`src/rtl/cond_logic.sv`:
```
// ---------------------------------------------------------------------------
// cond_logic
//
// Execute-stage condition and flag unit. It sits directly after the ALU.
//
// What it does:
//   - Holds the architectural NZCV flag register.
//   - Evaluates each instruction's condition field against the registered
//     flags.
//   - Updates the flags from the ALU under per-group write enables.
//   - Gates the PC/register/memory write controls and registers them into
//     the Memory stage.
//
// Ports:
//   clk        in   rising-edge clock
//   reset      in   synchronous active-high reset, clears all state
//   ALUFlags   in   [3:0] ALU flags {N,Z,C,V} of the Execute instruction
//   Cond       in   [3:0] instruction condition field
//   FlagW      in   [1:0] [1] writes N,Z ; [0] writes C,V
//   PCS        in   instruction writes PC
//   RegW       in   instruction writes register file
//   MemW       in   instruction writes memory
//   NoWrite    in   compare-type op, suppresses RegW
//   Stall      in   hold Execute instruction and all state
//   Flush      in   squash Execute instruction
//   Flags      out  [3:0] current flag register {N,Z,C,V}
//   CondEx     out  combinational condition result
//   PCSrcM     out  registered gated PCS
//   RegWriteM  out  registered gated RegW
//   MemWriteM  out  registered gated MemW
// ---------------------------------------------------------------------------
module cond_logic (
   input  logic       clk,
   input  logic       reset,
   input  logic [3:0] ALUFlags,
   input  logic [3:0] Cond,
   input  logic [1:0] FlagW,
   input  logic       PCS,
   input  logic       RegW,
   input  logic       MemW,
   input  logic       NoWrite,
   input  logic       Stall,
   input  logic       Flush,
   output logic [3:0] Flags,
   output logic       CondEx,
   output logic       PCSrcM,
   output logic       RegWriteM,
   output logic       MemWriteM
);

   logic [1:0] nz_reg;   // {N,Z}
   logic [1:0] cv_reg;   // {C,V}
   logic       pcs_m_reg;
   logic       regw_m_reg;
   logic       memw_m_reg;

   logic flag_n, flag_z, flag_c, flag_v;
   logic cond_ex_next;
   logic wr_nz, wr_cv;
   logic pcs_gated, regw_gated, memw_gated;

   assign flag_n = nz_reg[1];
   assign flag_z = nz_reg[0];
   assign flag_c = cv_reg[1];
   assign flag_v = cv_reg[0];

   // The condition looks only at the registered flags. An instruction's own
   // ALUFlags therefore never influence its own condition.
   always_comb begin
      cond_ex_next = 1'b0;
      unique case (Cond)
         4'b0000: cond_ex_next = flag_z;
         4'b0001: cond_ex_next = ~flag_z;
         4'b0010: cond_ex_next = flag_c;
         4'b0011: cond_ex_next = ~flag_c;
         4'b0100: cond_ex_next = flag_n;
         4'b0101: cond_ex_next = ~flag_n;
         4'b0110: cond_ex_next = flag_v;
         4'b0111: cond_ex_next = ~flag_v;
         4'b1000: cond_ex_next = flag_c & ~flag_z;
         4'b1001: cond_ex_next = ~flag_c | flag_z;
         4'b1010: cond_ex_next = (flag_n == flag_v);
         4'b1011: cond_ex_next = (flag_n != flag_v);
         4'b1100: cond_ex_next = ~flag_z & (flag_n == flag_v);
         4'b1101: cond_ex_next = flag_z | (flag_n != flag_v);
         4'b1110: cond_ex_next = 1'b1;
         default: cond_ex_next = 1'b0;
      endcase
   end

   // A stalled or squashed instruction must not disturb the flags.
   assign wr_nz = FlagW[1] & cond_ex_next & ~Stall & ~Flush;
   assign wr_cv = FlagW[0] & cond_ex_next & ~Stall & ~Flush;

   assign pcs_gated  = PCS  & cond_ex_next;
   assign regw_gated = RegW & cond_ex_next & ~NoWrite;
   assign memw_gated = MemW & cond_ex_next;

   always_ff @(posedge clk) begin
      if (reset) begin
         nz_reg <= 2'b00;
         cv_reg <= 2'b00;
      end else begin
         if (wr_nz) nz_reg <= ALUFlags[3:2];
         if (wr_cv) cv_reg <= ALUFlags[1:0];
      end
   end

   // Flush has priority over Stall, so a squashed slot becomes a bubble
   // even while the stage is held.
   always_ff @(posedge clk) begin
      if (reset || Flush) begin
         pcs_m_reg  <= 1'b0;
         regw_m_reg <= 1'b0;
         memw_m_reg <= 1'b0;
      end else if (!Stall) begin
         pcs_m_reg  <= pcs_gated;
         regw_m_reg <= regw_gated;
         memw_m_reg <= memw_gated;
      end
   end

   assign Flags     = {nz_reg, cv_reg};
   assign CondEx    = cond_ex_next;
   assign PCSrcM    = pcs_m_reg;
   assign RegWriteM = regw_m_reg;
   assign MemWriteM = memw_m_reg;

endmodule

```
`config.mk`:
```
export PLATFORM = ihp-sg13g2
export DESIGN_NAME = cond_logic
export DESIGN_NICKNAME = d
export VERILOG_FILES = /design/src/rtl/cond_logic.sv
export SDC_FILE = /design/constraint.sdc
export NUM_CORES = 1
export LEC_CHECK = 0
export ABC_AREA = 0
export BUFFER_PORTS_ARGS = -buffer_cell sg13g2_buf_2
export CAP_MARGIN = 20
export CORE_AREA = 25 25 88 91
export CTS_CLUSTER_DIAMETER = 50
export DETAILED_ROUTE_END_ITERATION = 12
export DIE_AREA = 0 0 113 116
export SETUP_SLACK_MARGIN = 0.3
export SYNTH_ARGS = -nofsm -noshare
export SYNTH_HDL_FRONTEND = slang
export SYNTH_SLANG_ARGS = --single-unit
```
`constraint.sdc`:
```
create_clock -name clk -period 1.1 [get_ports clk]
set_input_delay 0.055 -clock clk [delete_from_list [all_inputs] [get_ports clk]]
set_output_delay 0.055 -clock clk [all_outputs]
set_load 0.005 [all_outputs]
```
`ihp-sg13g2_excerpts/config.mk`:
```
# From ihp-sg13g2/config.mk (excerpt)
# The design's config.mk overrides what is set with ?=.
export DONT_USE_CELLS += \
sg13g2_lgcp_1 \
sg13g2_sighold \
sg13g2_slgcp_1 \
sg13g2_dfrbp_2
export MIN_ROUTING_LAYER    ?= Metal2
export MAX_ROUTING_LAYER    ?= Metal5
```
`ihp-sg13g2_excerpts/tech.lef`:
```
# From ihp-sg13g2/lef/sg13g2_tech.lef (excerpt)
LAYER Metal2
  TYPE ROUTING ;
  DIRECTION VERTICAL ;
  PITCH 0.48 ;
  WIDTH 0.20 ;
END Metal2
LAYER Metal3
  TYPE ROUTING ;
  DIRECTION HORIZONTAL ;
  PITCH 0.42 ;
  WIDTH 0.20 ;
END Metal3
LAYER Metal4
  TYPE ROUTING ;
  DIRECTION VERTICAL ;
  PITCH 0.48 ;
  WIDTH 0.20 ;
END Metal4
LAYER Metal5
  TYPE ROUTING ;
  DIRECTION HORIZONTAL ;
  PITCH 0.42 ;
  WIDTH 0.20 ;
END Metal5
# From ihp-sg13g2/lef/sg13g2_stdcell.lef (excerpt)
SITE CoreSite
  CLASS CORE ;
  SIZE 0.48 BY 3.78 ;
END CoreSite
```
`ihp-sg13g2_excerpts/setRC.tcl`:
```
# From ihp-sg13g2/setRC.tcl (excerpt)
# Resistance in kohm and capacitance in pF, per um of wire. Final timing uses extracted values instead.
set_layer_rc -layer Metal2 -resistance 2.53519E-03 -capacitance 1.69121E-04
set_layer_rc -layer Metal3 -resistance 1.54329E-03 -capacitance 1.82832E-04
set_layer_rc -layer Metal4 -resistance 6.31424E-04 -capacitance 1.66454E-04
set_layer_rc -layer Metal5 -resistance 6.84051E-04 -capacitance 8.57431E-05
set_wire_rc -signal -resistance 2.07259E-03 -capacitance 1.73072E-04
set_wire_rc -clock -resistance 2.48603E-03 -capacitance 1.44812E-04
```
`ihp-sg13g2_excerpts/cells.lib`:
```
/* An excerpt, not the whole library; the values are those that the flow read. Cells: for some kinds
   of gate, the type with the most total area after synthesis (run 1). Some cells of the worst setup
   path after synthesis (run 1) are included. Delay tables are given for some arcs of that path, cut
   to the rows and columns near its slews and loads. Of an arc's conditions, only those that set its
   delay on the path are kept. Further tables are examples, with their first few index points only.
   Other cells, attributes and tables are omitted. */
/* ihp-sg13g2/lib/sg13g2_stdcell_typ_1p20V_25C.lib */
library (sg13g2_stdcell_typ_1p20V_25C) {
  delay_model : table_lookup;
  capacitive_load_unit (1,pf);
  leakage_power_unit : "1pW";
  time_unit : "1ns";
  voltage_unit : "1V";
  input_threshold_pct_fall : 50;
  input_threshold_pct_rise : 50;
  nom_temperature : 25;
  nom_voltage : 1.2;
  output_threshold_pct_fall : 50;
  output_threshold_pct_rise : 50;
  slew_lower_threshold_pct_fall : 20;
  slew_lower_threshold_pct_rise : 20;
  slew_upper_threshold_pct_fall : 80;
  slew_upper_threshold_pct_rise : 80;
  operating_conditions (sg13g2_stdcell_typ_1p20V_25C) {
    process : 1;
    temperature : 25;
    voltage : 1.2;
  }
  power_lut_template (POWER_7x7ds1) {
    variable_1 : input_transition_time;
    variable_2 : total_output_net_capacitance;
  }
  lu_table_template (TIMING_DELAY_7x7ds1) {
    variable_1 : input_net_transition;
    variable_2 : total_output_net_capacitance;
  }
  power_lut_template (passive_POWER_7x1ds1) {
    variable_1 : input_transition_time;
  }
  cell (sg13g2_a21oi_2) {
    area : 14.5152;
    pin (Y) {
      direction : "output";
      function : "!((A1*A2)+B1)";
      timing () {
        related_pin : "A1";
        timing_sense : negative_unate;
        timing_type : combinational;
        cell_fall (TIMING_DELAY_7x7ds1) {
          index_1 ("0.0966, 0.174");
          index_2 ("0.001, 0.0468, 0.078");
          values ( \
            "0.0637239, 0.17566, 0.240317", \
            "0.0806653, 0.212489, 0.280869" \
          );
        }
      }
    }
    pin (A1) {
      direction : "input";
      capacitance : 0.00581304;
    }
    pin (A2) {
      direction : "input";
      capacitance : 0.00608028;
    }
    pin (B1) {
      direction : "input";
      capacitance : 0.00564011;
    }
  }
  cell (sg13g2_dfrbpq_1) {
    area : 48.9888;
    cell_leakage_power : 510.516;
    pin (Q) {
      direction : "output";
      function : "IQ";
      timing () {
        related_pin : "CLK";
        timing_sense : non_unate;
        timing_type : rising_edge;
        cell_fall (TIMING_DELAY_7x7ds1) {
          index_1 ("0.0186, 0.0966");
          index_2 ("0.001, 0.0234");
          values ( \
            "0.154285, 0.209118", \
            "0.191894, 0.246853" \
          );
        }
      }
    }
    pin (CLK) {
      direction : "input";
      capacitance : 0.00276968;
      internal_power () {
        rise_power (passive_POWER_7x1ds1) {
          index_1 ("0.0186, 0.0966, 0.174");
          values ( \
            "0.0110468, 0.0106605, 0.0106869" \
          );
        }
      }
    }
    pin (D) {
      direction : "input";
      capacitance : 0.00141962;
    }
    pin (RESET_B) {
      direction : "input";
      capacitance : 0.00508666;
    }
    ff (IQ,IQN) {
      clear : "RESET_B'";
      clocked_on : "CLK";
      next_state : "D";
    }
  }
  cell (sg13g2_mux2_1) {
    area : 18.144;
    cell_leakage_power : 246.339;
    pin (X) {
      direction : "output";
      function : "(!S*A0)+(S*A1)";
      timing () {
        related_pin : "S";
        timing_sense : negative_unate;
        timing_type : combinational;
        when : "(A0 * !A1)";
        cell_fall (TIMING_DELAY_7x7ds1) {
          index_1 ("0.0966, 0.174, 0.3294");
          index_2 ("0.001, 0.0234");
          values ( \
            "0.171992, 0.237997", \
            "0.193266, 0.259153", \
            "0.223782, 0.289763" \
          );
        }
      }
      internal_power () {
        related_pin : "S";
        rise_power (POWER_7x7ds1) {
          index_1 ("0.0186, 0.0966, 0.174");
          index_2 ("0.001, 0.0234, 0.039");
          values ( \
            "0.00907677, 0.00945737, 0.00948487", \
            "0.00898543, 0.00934673, 0.00940513", \
            "0.00895423, 0.00924473, 0.00930633" \
          );
        }
      }
    }
    pin (A0) {
      direction : "input";
      capacitance : 0.00278055;
    }
    pin (A1) {
      direction : "input";
      capacitance : 0.00288461;
    }
    pin (S) {
      direction : "input";
      capacitance : 0.00505031;
    }
  }
  cell (sg13g2_nand3_1) {
    area : 9.072;
    cell_leakage_power : 87.1848;
    pin (Y) {
      direction : "output";
      function : "!(A*B*C)";
    }
    pin (A) {
      direction : "input";
      capacitance : 0.00287977;
    }
    pin (B) {
      direction : "input";
      capacitance : 0.00300949;
    }
    pin (C) {
      direction : "input";
      capacitance : 0.00297917;
    }
  }
  cell (sg13g2_nor2b_1) {
    area : 9.072;
    cell_leakage_power : 130.258;
    pin (Y) {
      direction : "output";
      function : "!(A+!B_N)";
    }
    pin (A) {
      direction : "input";
      capacitance : 0.00292348;
    }
    pin (B_N) {
      direction : "input";
      capacitance : 0.00226593;
    }
  }
  cell (sg13g2_o21ai_1) {
    area : 9.072;
    pin (Y) {
      direction : "output";
      function : "!((A1+A2)*B1)";
      timing () {
        related_pin : "A1";
        timing_sense : negative_unate;
        timing_type : combinational;
        cell_rise (TIMING_DELAY_7x7ds1) {
          index_1 ("0.0186, 0.0966");
          index_2 ("0.001, 0.0234, 0.039");
          values ( \
            "0.0668415, 0.223627, 0.330984", \
            "0.0953483, 0.256032, 0.363672" \
          );
        }
      }
    }
    pin (A1) {
      direction : "input";
      capacitance : 0.00337155;
    }
    pin (A2) {
      direction : "input";
      capacitance : 0.0033406;
    }
    pin (B1) {
      direction : "input";
      capacitance : 0.00320963;
    }
  }
  cell (sg13g2_xor2_1) {
    area : 14.5152;
    pin (X) {
      direction : "output";
      function : "(A^B)";
      timing () {
        related_pin : "A";
        timing_sense : positive_unate;
        timing_type : combinational;
        when : "!B";
        cell_fall (TIMING_DELAY_7x7ds1) {
          index_1 ("0.0186, 0.0966, 0.174");
          index_2 ("0.001, 0.0234, 0.039");
          values ( \
            "0.0876569, 0.14919, 0.184604", \
            "0.116582, 0.179129, 0.214719", \
            "0.136023, 0.200303, 0.236138" \
          );
        }
      }
    }
    pin (A) {
      direction : "input";
      capacitance : 0.00574527;
    }
    pin (B) {
      direction : "input";
      capacitance : 0.00513561;
    }
  }
}
```
# [Use of the excerpt's cells after synthesis (run 1)]
[synth_cell_usage] lib_cell="dfrbpq_1" n=7 total_area_um2=342.9
[synth_cell_usage] lib_cell="mux2_1" n=5 total_area_um2=90.7
[synth_cell_usage] lib_cell="nor2b_1" n=9 total_area_um2=81.6
[synth_cell_usage] lib_cell="nand3_1" n=5 total_area_um2=45.4
[synth_cell_usage] lib_cell="o21ai_1" n=5 total_area_um2=45.4
[synth_cell_usage] lib_cell="a21oi_2" n=2 total_area_um2=29.0
[synth_cell_usage] lib_cell="xor2_1" n=2 total_area_um2=29.0
[synth_cell_usage] lib_cell="other types (13)" n=23 total_area_um2=235.9
[synth_cell_usage] lib_cell="all cells" n=58 total_area_um2=899.9

# [Cell delays on the worst setup path before layout (run 1)]
# Ideal clock, no wire load.
[synth_path_start] path_type="register to register" launch_clock_arrival_ns=0.0000
[synth_arcs] lib_cell="dfrbpq_1" arc="CLK to Q" edge_in_out="rise to fall" input_transition_ns=0.0000 fanout=4 load_pF=0.0157 arc_delay_ns=0.1813 out_arrival_ns=0.1813
[synth_arcs] lib_cell="xor2_1" arc="A to X" edge_in_out="fall to fall" input_transition_ns=0.0567 fanout=2 load_pF=0.0079 arc_delay_ns=0.1208 out_arrival_ns=0.3021
[synth_arcs] lib_cell="nor3_1" arc="C to Y" edge_in_out="fall to rise" input_transition_ns=0.0735 fanout=1 load_pF=0.0051 arc_delay_ns=0.1099 out_arrival_ns=0.4120
[synth_arcs] lib_cell="mux2_1" arc="S to X" edge_in_out="rise to fall" input_transition_ns=0.1100 fanout=1 load_pF=0.0033 arc_delay_ns=0.1824 out_arrival_ns=0.5944
[synth_arcs] lib_cell="o21ai_1" arc="A1 to Y" edge_in_out="fall to rise" input_transition_ns=0.0364 fanout=3 load_pF=0.0141 arc_delay_ns=0.1653 out_arrival_ns=0.7596
[synth_arcs] lib_cell="a21oi_2" arc="A1 to Y" edge_in_out="rise to fall" input_transition_ns=0.1737 fanout=2 load_pF=0.0100 arc_delay_ns=0.1065 out_arrival_ns=0.8662
[synth_arcs] lib_cell="mux2_1" arc="S to X" edge_in_out="fall to rise" input_transition_ns=0.0739 fanout=1 load_pF=0.0014 arc_delay_ns=0.1404 out_arrival_ns=1.0066
[synth_path_end] t_arrival_ns=1.0066 required_time_ns=0.9820 slack_ns=-0.0246

==> results_dict.tcl, run 1 <==
set metrics [dict create \
    outcome "finished, violations left" \
    violations "negative setup slack" \
    path_class "reg -> reg" \
    grt_pass1_wl_um 3520 \
    crit_cells 8 \
    place_ws_ns -0.02072 \
    critPathLaunch "cv_reg[0]" \
    critPathMaxStageDelay_ns 0.19 \
    cts_inserted_buffers 3 \
    grt_max_degree 8 \
    grt_pass1_vias 573 \
    irDropWorstVdd_mv 2.885 \
    htreeDepth 1 \
    maxCapViolCount 0 \
    clk_latency_ns 0.15 \
    initial_utilization 0.2244 \
    globalplace.congestion 0.4873 \
    cts_hold_buffers 0 \
    layout-drive-gt1-share 0.3762 \
    fin_crit_ns 1.201 \
    p_per_area_mw_per_mm2 447.4 \
    placed_area_mm2 0.001221 \
    cp.required_ns 1.14 \
    critPathLaunchType "flip-flop" \
    setup_viol 8 \
    yosysWarnings 1 \
    path_buf_inv 2 \
    crit_path_top_delay_cell "dfrbpq_2" \
    fmax_mhz 832.6 \
    drc 0 \
    ys_seq_area_frac 0.3810 \
    setup_ws_ns -0.1011 \
    path_cells "xor2_1, nor3_2, mux2_1, o21ai_1, buf_2, buf_2, a21oi_2, mux2_1" \
    final_hold_viol_count 0 \
    rsz0062_at_grt "yes" \
    cts_tree "built" \
    via_per_inst 4.960 \
    fin_crit_sh 1.092 \
    grt-ovfl-total 0 \
    synth.area.top_cells "dfrbpq_1, mux2_1, nor2b_1" \
    synth_top_area_share 0.3810 \
    wl_per_cell_um 22.61 \
    reg2reg_depth 8 \
    endpoint "nz_reg[0]" \
    postLayoutCoreUtil 0.3167 \
    area_growth_pct 41.13 \
    holdCritPathClass "in -> reg" \
    ys_types 20 \
    syn_inst 58 \
    drtPass1Iterations 4 \
    wl_um 2284 \
    setup_tns_ns -0.6906 \
    p_leak_nw 174.8 \
    die-area_mm2 0.01311 \
    skew_ns 0.004268 \
    tritoncts_num_sinks 7 \
    drt_iter0_drc 15 \
    taps 0 \
    clock-root-buffer "buf_2" \
    core_mm2 0.004010 \
    syn_area_um2 899.9 \
    antenna_found_initial 0 \
    grtUsageTotal 0.02521 \
    worstPathArrival_ns 1.24 \
    tightest_slew_ns 0.1788 \
    antennaDiodeCount 0 \
    rows 17 \
    vias 501 \
    fillers 281 \
    io_buffers 25 \
    rr_startpoint "cv_reg[0]" \
    dieWidth_um 113 \
    clkTransAtPathRegs_ns 0.05 \
    design_area_mm2 0.001270 \
    ys_seq_elements 7 \
    synth_area_leader_cell "dfrbpq_1" \
    r2r_slack_ns -0.10 \
    critPathTopFamily "multiplexers" \
    syn_avg_cell_area_um2 15.52 \
    drv_slew 0 \
    nNetsFinal 120 \
    crit_fanout 2 \
    drv_fanout 0 \
    die_h_um 116 \
    pin_count 26 \
    relSlewSlack 0.9287 \
    r2r-end "nz_reg[0]" \
    hpwl_um 2014 \
    ant_nets 0 \
    endpoint_kind "flip-flop" \
    clockBufferDepth 2 \
]
[metal layers]
| metal | up-vias | wire length, µm | global-route usage |
|---|---|---|---|
| Metal1 | 282 | - | - |
| Metal2 | 207 | 1294 | 0.06505 |
| Metal3 | 12 | 935 | 0.03835 |
| Metal4 | 0 | 53 | 0 |
| Metal5 | - | 0 | 0 |
[layout by cell type, fill, tap and decap left out, drive strengths merged]
| cell type | synthesis | final |
|---|---|---|
| o21ai | 5 | 5 |
| nand3 | 5 | 5 |
| and2 | 1 | 1 |
| nand2 | 3 | 3 |
| xor2 | 2 | 2 |
| nor2b | 9 | 9 |
| mux2 | 5 | 5 |
| nand2b | 2 | 2 |
| a21oi | 3 | 3 |
| mux4 | 1 | 1 |
| nand3b | 2 | 2 |
| buf | 1 | 37 |
| dfrbpq | 7 | 7 |
| inv | 2 | 3 |
| xnor2 | 1 | 1 |
| nor3 | 2 | 2 |
| nor2 | 6 | 6 |
| tiehi | 1 | 7 |
[metrics by stage]
step                std cells  total power [mW]  hold WS, ns
floorplan                  64            0.4065       0.1538
global placement           95            0.4468       0.2386
detailed placement         95            0.4491       0.2394
CTS                       101            0.5672      0.07568
global route              101            0.5908      0.07789
finish                    101            0.5683      0.07246
[worst min-delay path, delay by kind of cell]
| family | cells | cell delay [ns] |
|---|---|---|
| AOI/OAI and AO/OA | 1 | 0.05 |
| buffers and inverters | 1 | 0.06 |
| and+or+nand+nor | 1 | 0.04 |
[layout make-up]
| type | count | area, µm² | share of cell area |
|---|---|---|---|
| Multi-Input combinational cell | 47 | 531.6 | 0.4186 |
| Timing Repair Buffer | 34 | 295.7 | 0.2329 |
| Sequential cell | 7 | 346.6 | 0.2729 |
| Clock buffer | 3 | 27.22 | 0.02143 |
| Inverter | 2 | 12.70 | 0.01000 |
| Tie cell | 7 | 50.80 | 0.04000 |
| Clock inverter | 1 | 5.443 | 0.004286 |
[logic make-up after synthesis]
group	after synthesis	synth area share
AOI/OAI and AO/OA	8	0.09274
xor gates and xnor gates	3	0.04839
buffers and inverters	3	0.02823
DFF	7	0.3810
muxes	6	0.1431
other	1	0.008065
and+or+nand+nor	30	0.2984
[what timing repair did]
item                       in CTS  in global routing
gates resized for setup         1                  0
setup buffers                   2                  0
setup endpoints to repair       8                  8
pin swaps                       1                  4
[Yosys cell counts, drive strengths merged]
master  number
nand2b       2
nand3        5
mux4         1
mux2         5
tiehi        1
nor3         2
a21oi        3
nor2         6
xor2         2
nand3b       2
nor2b        9
inv          2
nand2        3
dfrbpq       7
xnor2        1
buf          1
o21ai        5
and2         1
[worst min-delay path by stage]
stage | start | to | slack [ns] | depth (start not counted)
floorplan | Stall | PCSrcM | 0.15 | 2
global placement | MemW | MemWriteM | 0.24 | 3
detailed placement | MemW | MemWriteM | 0.24 | 3
CTS | MemW | MemWriteM | 0.08 | 3
global route | MemW | MemWriteM | 0.08 | 3
finish | MemW | MemWriteM | 0.07 | 3
[report_power, final]
part / internal, mW / switching, mW
sequential: 0.350 / 0.00223
clock: 0.0567 / 0.0643
combinational: 0.0520 / 0.0430
Note: power is estimated with default switching activity, not from simulation.
==> run 2: changes to the inputs <==
Settings changed: CTS_BUF_LIST set to sg13g2_buf_4 sg13g2_buf_8.
==> results_dict.tcl, run 2 (synthesis gave the netlist of run 1 again) <==
set metrics [dict create \
    drt_iter0_drc 16 \
    grtUsageTotal 0.02497 \
    path_buf_inv 3 \
    antenna_found_initial 0 \
    design_area_mm2 0.001286 \
    pwr-share-seq 0.574 \
    holdCritPathClass "in -> reg" \
    rsz0062_at_grt "yes" \
    cp.required_ns 1.04 \
    finalPower_mw 0.6165 \
    p_leak_nw 174.1 \
    critPathMaxStageDelay_ns 0.19 \
    dieWidth_um 113 \
    maxCapViolCount 0 \
    taps 0 \
    clkTransAtPathRegs_ns 0.04 \
    die-area_mm2 0.01311 \
    skew_ns 0.004020 \
    violations "negative setup slack" \
    via_per_inst 4.990 \
    grt-ovfl-total 0 \
    clk_latency_ns 0.16 \
    core_mm2 0.004010 \
    instances_no_fill 101 \
    initial_utilization 0.2244 \
    fin_crit_sh 1.081 \
    final_common_cell "buf_2" \
    grt_max_degree 8 \
    ant_nets 0 \
    wl_per_cell_um 22.48 \
    placed_area_mm2 0.001221 \
    fin_crit_ns 1.189 \
    relSlewSlack 0.9273 \
    fmax_mhz 841.1 \
    antennaDiodeCount 0 \
    path_cells "xor2_1, nor3_2, mux2_1, o21ai_1, buf_2, and2_2, inv_2, buf_2" \
    path_class "reg -> out" \
    pin_count 26 \
    drc 0 \
    htreeDepth 1 \
    grt_pass1_wl_um 3499 \
    drtPass1Iterations 4 \
    r2r_slack_ns -0.09 \
    crit_path_top_delay_cell "dfrbpq_2" \
    die_h_um 116 \
    tightest_slew_ns 0.1823 \
    combPwrFrac 0.154 \
    setup_ws_ns -0.08894 \
    crit_fanout 2 \
    cts_inserted_buffers 3 \
    tritoncts_num_sinks 7 \
    cts_tree "built" \
    globalplace.congestion 0.4873 \
    rows 17 \
    layout-drive-gt1-share 0.3762 \
    p_sw_mw 0.1106 \
    grt_pass1_vias 576 \
    outcome "finished, violations left" \
    irDropWorstVdd_mv 2.893 \
    clock-root-buffer "buf_4" \
    crit_top_cell "buf_2" \
    most-common-layout-cells "buf_2, nor2b_1, tiehi, buf_1" \
    worstPathArrival_ns 1.13 \
    critPathTopFamily "simple AND/OR/NAND/NOR gates" \
    hpwl_um 2014 \
    setup_viol 8 \
    drv_fanout 0 \
    wl_um 2270 \
    p_per_area_mw_per_mm2 479.3 \
    cts_hold_buffers 0 \
    vias 504 \
    nNetsFinal 120 \
    hold-worst-slack_ns 0.06635 \
    area_growth_pct 42.94 \
    critPathLaunchType "flip-flop" \
    fillers 282 \
    drv_slew 0 \
    p_int_mw 0.5058 \
    dp.cells 95 \
    io_buffers 25 \
    clkPwrFrac 0.272 \
    switching_share 0.1794 \
    final_hold_viol_count 0 \
    clockBufferDepth 2 \
    endpoint_kind "output pin" \
    postLayoutCoreUtil 0.3208 \
]
==> run 2: changes by cell type in the layout (fill, tap and decap cells not counted) <==
| cell | before | now |
|---|---|---|
| buf_2 | 30 | 27 |
| buf_4 | 0 | 3 |
==> run 2: repair_timing <==
action,4_1_cts,5_1_grt
gates resized for setup,1,0
cloned,0,0
pin swaps,0,2
setup buffers,2,0
setup endpoints to repair,8,8
==> run 2: layer usage <==
metal / routed length [µm] / global-route usage
Metal2: 1278 / 0.06399
Metal3: 946 / 0.03835
Metal4: 46 / 0
Metal5: 0 / 0
==> run 2: power groups by stage <==
stage	clock network [mW]	logic, mW	registers [mW]
6_report	0.168	0.0950	0.354
5_1_grt	0.182	0.105	0.354
4_1_cts	0.170	0.0949	0.354
3_5_place_dp	0	0.0917	0.357
3_3_place_gp	0	0.0895	0.357
2_1_floorplan	0	0.0490	0.357
==> run 2: metrics by stage <==
step           setup WS (ns)  TNS [ns]
2_1_floorplan        0.01913         0
3_3_place_gp        0.004926         0
3_5_place_dp        -0.02072  -0.07792
4_1_cts              -0.1012   -0.6650
5_1_grt              -0.1791    -1.310
6_report            -0.08894   -0.5994
==> run 2: path summary, 6_finish.rpt <==
path / startpoint / endpoint / depth (start not counted)
setup / recovery: cv_reg[0] / CondEx / 8
hold / removal: MemW / MemWriteM / 3
setup reg to reg: cv_reg[0] / nz_reg[0] / 8
hold reg to reg: MemWriteM / MemWriteM / 2
==> run 2: worst register-to-register path, stage delays in order (launching register included) <==
cell      delay [ns]
dfrbpq_2        0.19
xor2_1          0.12
nor3_2          0.09
mux2_1          0.18
o21ai_1         0.09
buf_2           0.10
buf_2           0.09
a21oi_2         0.07
mux2_1          0.14
==> run 2: final cells by class <==
class                           count  area (µm²)  area share
Clock buffer                        3       43.55     0.03385
Multi-Input combinational cell     47       531.6      0.4133
Inverter                            2       12.70    0.009873
Tie cell                            7       50.80     0.03949
Clock inverter                      1       5.443    0.004231
Timing Repair Buffer               34       295.7      0.2299
Sequential cell                     7       346.6      0.2694
==> run 3: changes to the inputs <==
Settings changed: REMOVE_ABC_BUFFERS set to 1.
==> results_dict.tcl, run 3 (synthesis gave the netlist of run 1 again) <==
set metrics [dict create \
    r2r_slack_ns -0.07 \
    final_hold_viol_count 0 \
    min_from "MemW" \
    antennaDiodeCount 0 \
    p_sw_mw 0.1046 \
    reg2reg_depth 7 \
    fin_crit_ns 1.184 \
    critPathLaunchType "flip-flop" \
    fin_crit_sh 1.077 \
    initial_utilization 0.2244 \
    switching_share 0.1715 \
    pin_count 26 \
    p_int_mw 0.5051 \
    final_common_cell "buf_2" \
    clkTransAtPathRegs_ns 0.03 \
    wl_um 2234 \
    setup_viol 8 \
    min_delay_path_depth 3 \
    multi_input_area_um2 524.4 \
    skew_ns 0.0004376 \
    p_leak_nw 174.9 \
    holdCritPathClass "in -> reg" \
    area_growth_pct 42.94 \
    cts_tree "built" \
    drc 0 \
    clockBufferDepth 2 \
    grt-ovfl-total 0 \
    fmax_mhz 844.4 \
    relSlewSlack 0.9286 \
    die-area_mm2 0.01311 \
    outcome "finished, violations left" \
    nNetsFinal 121 \
    wirelength_metal2_um 1321 \
    drtPass1Iterations 4 \
    cp.required_ns 1.04 \
    clk_latency_ns 0.16 \
    wl_per_cell_um 21.90 \
    htreeDepth 1 \
    globalplace.congestion 0.4833 \
    setup_tns_ns -0.5278 \
    grt_pass1_vias 553 \
    grt_max_degree 9 \
    dieWidth_um 113 \
    hpwl_um 1968 \
    pwr-share-seq 0.580 \
    worstPathArrival_ns 1.13 \
    cts_inserted_buffers 3 \
    clkPwrFrac 0.269 \
    ant_nets 0 \
    clock-root-buffer "buf_4" \
    via_per_inst 5.000 \
    r2r-end "nz_reg[0]" \
    violations "negative setup slack" \
    design_area_mm2 0.001286 \
    rows 17 \
    wl_metal4_um 31 \
    postLayoutCoreUtil 0.3208 \
    core_mm2 0.004010 \
    combPwrFrac 0.152 \
    taps 0 \
    irDropWorstVdd_mv 2.296 \
    endpoint_kind "output pin" \
    p_per_area_mw_per_mm2 474.0 \
    worst_hold_path.endpoint "MemWriteM" \
    crit_fanout 2 \
    maxCapViolCount 0 \
    drv_fanout 0 \
    tritoncts_num_sinks 7 \
    vias 510 \
    layout-drive-gt1-share 0.3627 \
    tightest_slew_ns 0.1790 \
    antenna_found_initial 0 \
    io_buffers 25 \
    die_h_um 116 \
    finalPower_mw 0.6098 \
    drt_iter0_drc 26 \
    rsz0062_at_grt "yes" \
    grtUsageTotal 0.02552 \
    setup_ws_ns -0.08420 \
    route.metal3.wl_um 880 \
    drv_slew 0 \
    fillers 277 \
    most-common-layout-cells "buf_2, nor2b_1, tiehi, buf_1" \
    path_class "reg -> out" \
    rr_startpoint "nz_reg[1]" \
    placed_area_mm2 0.001207 \
    seq_area_um2 346.6 \
    grt_pass1_wl_um 3571 \
]
-- run 3: routing by layer --
layer | global-route usage | part of all wire | up-vias
Metal5 | 0 | 0 | -
Metal4 | 0 | 0.014 | 0
Metal3 | 0.03471 | 0.39 | 10
Metal2 | 0.07103 | 0.59 | 215
Metal1 | - | - | 285
-- run 3: through the flow --
step | hold WS [ns] | setup slack (ns) | std cells
2_1_floorplan | 0.1536 | -0.02452 | 63
3_3_place_gp | 0.2374 | -0.04435 | 95
5_1_grt | 0.07663 | -0.1882 | 102
6_report | 0.07234 | -0.08420 | 102
4_1_cts | 0.06827 | -0.07323 | 102
3_5_place_dp | 0.2387 | -0.06386 | 95
-- run 3: layout make-up --
cell class | instances | area share
Clock buffer | 3 | 0.03385
Timing Repair Buffer | 35 | 0.2370
Inverter | 2 | 0.008463
Sequential cell | 7 | 0.2694
Multi-Input combinational cell | 47 | 0.4076
Tie cell | 7 | 0.03949
Clock inverter | 1 | 0.004231
-- run 3: critical path, cell delays in order (launching register included) --
cell,delay (ns)
dfrbpq_2,0.19
xor2_1,0.11
nor3_1,0.12
mux2_1,0.19
o21ai_1,0.12
and2_2,0.14
inv_1,0.03
buf_2,0.07
-- run 3: worst max path at each step --
stage	depth (start not counted)	slack (ns)	endpoint	start
after floorplan	6	-0.02	cv_reg[0]	cv_reg[0]
after global placement	6	-0.04	cv_reg[0]	cv_reg[0]
after detailed placement	6	-0.06	nz_reg[0]	nz_reg[1]
after CTS	8	-0.07	CondEx	nz_reg[1]
after global routing	8	-0.19	CondEx	cv_reg[0]
final	7	-0.08	CondEx	nz_reg[1]
-- run 3: power groups by stage --
stage / combinational [mW] / sequential, mW / clock (mW)
5_1_grt: 0.103 / 0.354 / 0.179
3_3_place_gp: 0.0868 / 0.356 / 0
2_1_floorplan: 0.0440 / 0.357 / 0
4_1_cts: 0.0925 / 0.353 / 0.169
3_5_place_dp: 0.0881 / 0.357 / 0
6_report: 0.0924 / 0.354 / 0.164
-- run 3: repair_timing --
action	CTS	global route
setup buffers	3	0
hold buffers	0	0
gates resized for setup	3	2
setup endpoints to repair	8	8
cloned	0	0
pin swaps	2	3
